File: src/rtl/branch_resolve.sv
// Branch resolution: carries fetch-time predictions through D/E, detects mispredicts in E,
// drives a registered predictor-update port and a short recovery FSM.
// Optional performance counters are built only when BR_PERF_CNT_EN is defined.
module branch_resolve #(
    parameter int unsigned CNT_W = 32
) (
    input  logic             clk,
    input  logic             rst,
    input  logic             taken_F,
    input  logic [31:0]      pred_target_F,
    input  logic             stall_D,
    input  logic             branch_E,
    input  logic             jump_E,
    input  logic             taken_E,
    input  logic [31:0]      pc_E,
    input  logic [31:0]      pc_target_E,
    output logic             flush,
    output logic [31:0]      pc_restore,
    output logic             upd_valid,
    output logic             upd_taken,
    output logic [31:0]      upd_pc,
    output logic [31:0]      upd_target
`ifdef BR_PERF_CNT_EN
    ,
    output logic [CNT_W-1:0] branch_cnt,
    output logic [CNT_W-1:0] mispred_cnt
`endif
);

    typedef enum logic [0:0] {
        StNormal  = 1'b0,
        StRecover = 1'b1
    } state_e;

    if (CNT_W < 1) begin : g_bad_cnt_w
        $error("CNT_W must be at least 1");
    end

    // Prediction slots.
    logic        r_valid_D;
    logic        r_pred_taken_D;
    logic [31:0] r_pred_target_D;
    logic        r_valid_E;
    logic        r_pred_taken_E;
    logic [31:0] r_pred_target_E;

    // Recovery FSM.
    state_e      r_state;
    logic        r_rcv_cnt;

    // Predictor update.
    logic        r_upd_valid;
    logic        r_upd_taken;
    logic [31:0] r_upd_pc;
    logic [31:0] r_upd_target;

    logic        w_actual_taken;
    logic        w_dir_miss;
    logic        w_tgt_miss;
    logic        w_nonbr_miss;
    logic        w_recover;
    logic        w_flush;
    logic        w_upd_fire;
    logic [31:0] w_restore_pc;

    assign w_recover      = (r_state == StRecover);
    assign w_actual_taken = jump_E | (branch_E & taken_E);
    assign w_dir_miss     = r_pred_taken_E != w_actual_taken;
    assign w_tgt_miss     = r_pred_taken_E & w_actual_taken & (r_pred_target_E != pc_target_E);
    assign w_nonbr_miss   = r_pred_taken_E & ~branch_E & ~jump_E;
    assign w_flush        = r_valid_E & ~w_recover & (w_dir_miss | w_tgt_miss | w_nonbr_miss);
    assign w_restore_pc   = w_actual_taken ? pc_target_E : (pc_E + 32'd4);
    assign w_upd_fire     = r_valid_E & (branch_E | jump_E);

    assign flush      = w_flush;
    assign pc_restore = w_flush ? w_restore_pc : 32'd0;
    assign upd_valid  = r_upd_valid;
    assign upd_taken  = r_upd_taken;
    assign upd_pc     = r_upd_pc;
    assign upd_target = r_upd_target;

    // Flush beats stall: both slots become bubbles so nothing stale survives a redirect.
    always_ff @(posedge clk or posedge rst) begin
        if (rst) begin
            r_valid_D       <= 1'b0;
            r_pred_taken_D  <= 1'b0;
            r_pred_target_D <= 32'd0;
            r_valid_E       <= 1'b0;
            r_pred_taken_E  <= 1'b0;
            r_pred_target_E <= 32'd0;
        end else if (w_flush) begin
            r_valid_D       <= 1'b0;
            r_pred_taken_D  <= 1'b0;
            r_pred_target_D <= 32'd0;
            r_valid_E       <= 1'b0;
            r_pred_taken_E  <= 1'b0;
            r_pred_target_E <= 32'd0;
        end else if (stall_D) begin
            r_valid_E       <= 1'b0;
            r_pred_taken_E  <= 1'b0;
            r_pred_target_E <= 32'd0;
        end else begin
            r_valid_D       <= 1'b1;
            r_pred_taken_D  <= taken_F;
            r_pred_target_D <= pred_target_F;
            r_valid_E       <= r_valid_D;
            r_pred_taken_E  <= r_pred_taken_D;
            r_pred_target_E <= r_pred_target_D;
        end
    end

    always_ff @(posedge clk or posedge rst) begin
        if (rst) begin
            r_state   <= StNormal;
            r_rcv_cnt <= 1'b0;
        end else begin
            case (r_state)
                StNormal: begin
                    r_rcv_cnt <= 1'b0;
                    if (w_flush) begin
                        r_state <= StRecover;
                    end
                end
                StRecover: begin
                    if (r_rcv_cnt) begin
                        r_state   <= StNormal;
                        r_rcv_cnt <= 1'b0;
                    end else begin
                        r_rcv_cnt <= 1'b1;
                    end
                end
                default: begin
                    r_state   <= StNormal;
                    r_rcv_cnt <= 1'b0;
                end
            endcase
        end
    end

    always_ff @(posedge clk or posedge rst) begin
        if (rst) begin
            r_upd_valid  <= 1'b0;
            r_upd_taken  <= 1'b0;
            r_upd_pc     <= 32'd0;
            r_upd_target <= 32'd0;
        end else begin
            r_upd_valid <= w_upd_fire;
            if (w_upd_fire) begin
                r_upd_taken  <= w_actual_taken;
                r_upd_pc     <= pc_E;
                r_upd_target <= pc_target_E;
            end
        end
    end

`ifdef BR_PERF_CNT_EN
    logic [CNT_W-1:0] r_branch_cnt;
    logic [CNT_W-1:0] r_mispred_cnt;

    // Both counters saturate at all-ones.
    always_ff @(posedge clk or posedge rst) begin
        if (rst) begin
            r_branch_cnt  <= '0;
            r_mispred_cnt <= '0;
        end else begin
            if (r_upd_valid && (r_branch_cnt != {CNT_W{1'b1}})) begin
                r_branch_cnt <= r_branch_cnt + 1'b1;
            end
            if (w_flush && (r_mispred_cnt != {CNT_W{1'b1}})) begin
                r_mispred_cnt <= r_mispred_cnt + 1'b1;
            end
        end
    end

    assign branch_cnt  = r_branch_cnt;
    assign mispred_cnt = r_mispred_cnt;
`endif

endmodule

File: config.mk
export PLATFORM = asap7
export DESIGN_NAME = branch_resolve
export DESIGN_NICKNAME = d
export VERILOG_FILES = /design/src/rtl/branch_resolve.sv
export SDC_FILE = /design/constraint.sdc
export NUM_CORES = 1
export LEC_CHECK = 0
export BUFFER_PORTS_ARGS = -buffer_cell BUFx2_ASAP7_75t_R
export CAP_MARGIN = 20
export CORE_ASPECT_RATIO = 1.25
export CORE_MARGIN = 3
export CORE_UTILIZATION = 40
export CORNER = BC
export DETAILED_ROUTE_END_ITERATION = 10
export GPL_TIMING_DRIVEN = 0
export SETUP_SLACK_MARGIN = 30.0
export SLEW_MARGIN = 10
export SYNTH_ARGS = -nofsm -noshare
export SYNTH_HDL_FRONTEND = slang
export SYNTH_SLANG_ARGS = --single-unit
File: constraint.sdc
# times in ps, capacitances in fF
create_clock -name clk -period 435 [get_ports clk]
set_clock_uncertainty 10 [all_clocks]
set_input_delay 65.25 -clock clk [delete_from_list [all_inputs] [get_ports clk]]
set_output_delay 65.25 -clock clk [all_outputs]
set_load 1 [all_outputs]
== After elaboration in Yosys (flattened, before gate mapping) ==
Cells that the tools add are included.

* Input bits: 103
* Output and inout bits: 99
* Word-level logic and storage cells: 49
* Bits in registers: 136

* Add/subtract/negate cells: 1
* Muxes and demuxes: 18
* Equality and inequality tests: 3
* Bitwise gates (word level): 15

{| class="wikitable"
|+ Operators with widths
! cell !! count
|-
| $mux W32 || 6
|-
| $add A32 B3 Y32 const B || 1
|-
| $ne A32 B32 Y1 || 1
|-
| $mux W1 || 10
|-
| $and A1 B1 Y1 || 8
|-
| $or A1 B1 Y1 || 4
|-
| $pmux W1 S2 || 2
|-
| $not A1 Y1 || 3
|-
| $ne A2 B1 Y1 const B || 1
|-
| $ne A1 B1 Y1 || 1
|}

== Depth between registers and ports, before layout ==
* Word-level depth: 9
* Depth in mapped cells: 8
* Depth with buffers taken out: 7

== Least setup slack after synthesis ==
No wires, ideal clock.

* Kind: input to output
* From: input pc_target_E[31]
* To: output pc_restore[27]
* Slack: 115.6 ps
* Stages: 8
* Buffers on the path: 1
* Data arrival time: 244.2 ps
* Path through: XNOR2x2 OR4x1 OR4x1 OR4x1 OAI21x1 INVx2 BUFx3 OA211x2

* Longest elaborated chain between the ends: 6

{| class="wikitable"
|+ Ends and longest elaborated chain
! element !! line !! RTL
|-
| from (decl) || 16 || <nowiki>input logic [31:0] pc_target_E,</nowiki>
|-
| $ne A32 B32 Y1 || 69 || <nowiki>assign w_tgt_miss = r_pred_taken_E & w_actual_taken & (r_pred_target_E != pc_target_E);</nowiki>
|-
| $and A1 B1 Y1 || 69 ||
|-
| $or A1 B1 Y1 (2 in series) || 71 || <nowiki>assign w_flush = r_valid_E & ~w_recover & (w_dir_miss | w_tgt_miss | w_nonbr_miss);</nowiki>
|-
| $and A1 B1 Y1 || 71 ||
|-
| $mux W32 || 76 || <nowiki>assign pc_restore = w_flush ? w_restore_pc : 32'd0;</nowiki>
|-
| to (decl) || 18 || <nowiki>output logic [31:0] pc_restore,</nowiki>
|}

No other way between the ends.

== Worst setup path in the final report ==
* From: register r_pred_target_E[8]
* To: output pc_restore[30]

* Longest elaborated chain between the ends: 6

{| class="wikitable"
|+ Ends and longest elaborated chain
! element !! line !! RTL
|-
| from (decl) || 45 || <nowiki>logic [31:0] r_pred_target_E;</nowiki>
|-
| from (signal assigned) || 108 || <nowiki>r_pred_target_E <= r_pred_target_D;</nowiki>
|-
| $ne A32 B32 Y1 || 69 ||
|-
| $and A1 B1 Y1 || 69 ||
|-
| $or A1 B1 Y1 (2 in series) || 71 ||
|-
| $and A1 B1 Y1 || 71 ||
|-
| $mux W32 || 76 ||
|}

No other way between the ends.

==> impl_metrics.json <==
{
  "power_switching_uw": 623,
  "grt_max_degree": 52,
  "syn_area_sq_um": 105,
  "vdd_drop_max_v": 0.00370,
  "core_sq_um": 258,
  "startpoint": "r_pred_target_E[8]",
  "synth_top_area_share_pct": 48.9,
  "ant_nets": 0,
  "r2r-start": "r_pred_target_E[8]",
  "p_int_mw": 1.40,
  "grt-ovfl-total": 0,
  "synth_compound_area_share_pct": 15.6,
  "yosysWarnings": 1,
  "synthSimpleGateAreaFrac_pct": 21.9,
  "cts_root_buffer": "BUFx4",
  "synth_comb_area_leader": "simple AND/OR/NAND/NOR gates",
  "fmax_ghz": 2.58,
  "dp.cells": 1213,
  "tns_ps": 0,
  "clk_pin_slew_ps": 12,
  "power_frac_comb_pct": 39.0,
  "powerDensity_mw_per_mm2": 14900,
  "path_max_fanout": 10,
  "worst_pin_slew_ps": 98.8,
  "synth_xor_area_share_pct": 5.79,
  "rsz0062_at_grt": "false",
  "routed-wl-m4_um": 376,
  "vias": 7878,
  "die_y_um": 24.1,
  "yosysUniqueCellTypes": 28,
  "m2Wirelength_um": 994,
  "hold_viol_final": 0,
  "place_congestion": 0.553,
  "drtIter0Drc": 182,
  "fin_crit_ps": 388,
  "drc": 0,
  "grt_pass1_wl_um": 4390,
  "grt_usage_pct": 7.33,
  "diodes": 0,
  "power_frac_clock_pct": 25.3,
  "layout_commonest_cell": "BUFx2",
  "placement.io_buffers": 201,
  "htree_levels": 4,
  "vias_per_cell": 6.32,
  "syn-instance-count": 743,
  "firstDrtPassIters": 4,
  "arrival_ps": 313,
  "critPathCaptureType": "output pin",
  "status": "completed",
  "fin_cells": 1246,
  "cts_tree": "built",
  "cts_buffers": 17,
  "routed_wl_um": 3040,
  "drive_gt1_share_pct": 50.4,
  "area_growth_pct": 29.0,
  "cts_resized": 0,
  "synth_fa_ha_area_share_pct": 0,
  "syn_area_per_cell_sq_um": 0.142,
  "worst_setup_path_start_kind": "flop",
  "layout_common_cells": "BUFx2 (236), DFFASRHQNx1 (136), TIEHIx1 (136)",
  "ys_seq_area_share_pct": 48.9,
  "post-route-period-util_pct": 89.2,
  "max_slew_margin_pct": 69.1,
  "insertion_delay_ps": 62,
  "holdCritPathClass": "in2async",
  "max-clock-path-buffers": 2,
  "io_pins": 202,
  "wl_m3_um": 1410,
  "die-area_sq_um": 495,
  "required_ps": 360,
  "fin_total_pwr_mw": 2.02,
  "start_util_pct": 40.8,
  "finalSetupViolations": 0,
  "maxCapViolations": 0,
  "ys_ff_latch": 136,
  "p_leak_nw": 74.2,
  "post-dp-hpwl_um": 2560,
  "routedWlPerCell_um": 2.44,
  "finalNetCount": 1204,
  "hold_buffers": 0,
  "cts_sinks": 136,
  "nFillCells": 1492,
  "cts_setup_buffers": 1,
  "synthTopCellsByArea": "DFFASRHQNx1 (49%), OA21x2 (6.4%), AND2x2 (6.1%)",
  "seqPwrFrac_pct": 35.7,
  "crit_type": "reg2out",
  "grt_pass1_vias": 7165,
  "fp.dieW_um": 20.5,
  "synth_top_area_cell": "DFFASRHQNx1",
  "swShare_pct": 30.9,
  "slew_viol_final": 0,
  "fp-row-count": 66
}
-- cells in the mapped netlist, drive strengths merged --
cell type and n:
DFFASRHQN 136, INV 113, AND2 73, OR2 72, OA21 66, AND3 51
AO21 44, BUF 41, XNOR2 33, OA211 31, NAND2 21, AND4 10
OR4 9, NOR2 8, OR3 8, AOI21 6, OAI22 5, XOR2 5
AND5 4, AO221 4, OAI21 2, TIEHI 1
-- registers in the layout (all words and copies together), names as in the netlist --
signal and flops:
r_pred_taken_D 1, r_valid_E 1, upd_pc 32, r_rcv_cnt 1
upd_valid 1, r_valid_D 1, r_state 1, r_pred_taken_E 1
r_pred_target_E 32, upd_taken 1, upd_target 32, r_pred_target_D 32
-- path summary, 6_finish.rpt --
check / to / slack [ps] / depth (start not counted)
setup / recovery: pc_restore[30] / 47 / 9
hold / removal: r_pred_target_D[28] / 7 / 2
setup reg to reg: r_pred_target_D[2] / 163 / 9
hold reg to reg: r_rcv_cnt / 30 / 1
max in group asynchronous: upd_pc[8] / 330 / 3
min in group clk: r_pred_target_D[31] / 16 / 3
-- power by group through the flow --
stage	Sequential (mW)	Combinational (mW)	Clock [mW]
floorplan	0.731	0.525	0
global placement	0.737	0.793	0
detailed placement	0.732	0.799	0
CTS	0.722	0.803	0.518
global route	0.728	0.836	0.534
finish	0.721	0.786	0.511
-- cell families after synthesis --
logic type | count (synthesis)
AO/OA/AOI/OAI | 158
AND/OR/NAND/NOR | 256
buffers and inverters | 154
XOR/XNOR | 38
flip-flops | 136
other | 1
-- layout make-up --
| cell class | count | area [sq um] | share of cell area (%) |
|---|---|---|---|
| Sequential cell | 136 | 51.6 | 37.9 |
| Tie cell | 136 | 5.95 | 4.38 |
| Inverter | 113 | 4.99 | 3.67 |
| Clock buffer | 22 | 4.48 | 3.29 |
| Multi-Input combinational cell | 452 | 45.6 | 33.6 |
| Clock inverter | 10 | 0.948 | 0.697 |
| Buffer | 41 | 3.16 | 2.33 |
| Timing Repair Buffer | 204 | 15.4 | 11.3 |
| Tap cell | 132 | 3.85 | 2.83 |
-- metal layers --
metal  track usage, %  part of all wire [%]  vias to the layer above
M2               13.8                    33                     4300
M7                  0                     0                        -
M4               3.84                    12                      140
M5               4.13                   8.4                        6
M3               14.3                    46                      456
M6                  0                     0                        0
M1                  -                     -                     2976
-- through the flow --
stage | hold slack [ps] | setup WS (ps) | util (%) | area [sq um]
global placement | 29.7 | 15.7 | 50.3 | 130
CTS | 6.53 | 44.2 | 52.7 | 136
finish | 7.13 | 47.2 | 52.7 | 136
detailed placement | 29.4 | 58.2 | 50.6 | 130
global route | 3.91 | 34.6 | 52.7 | 136
floorplan | 28.7 | 106 | - | 111
-- worst max-delay path, stage by stage (launching register included) --
cell and delay (ps):
DFFASRHQNx1 41, XNOR2x2 29, OR4x1 30, OR4x1 27, OR4x1 26, OAI21x1 14
INVx2 13, BUFx3 22, OA211x2 30, BUFx2 15
No activity file was read; power rests on OpenSTA's default activity.
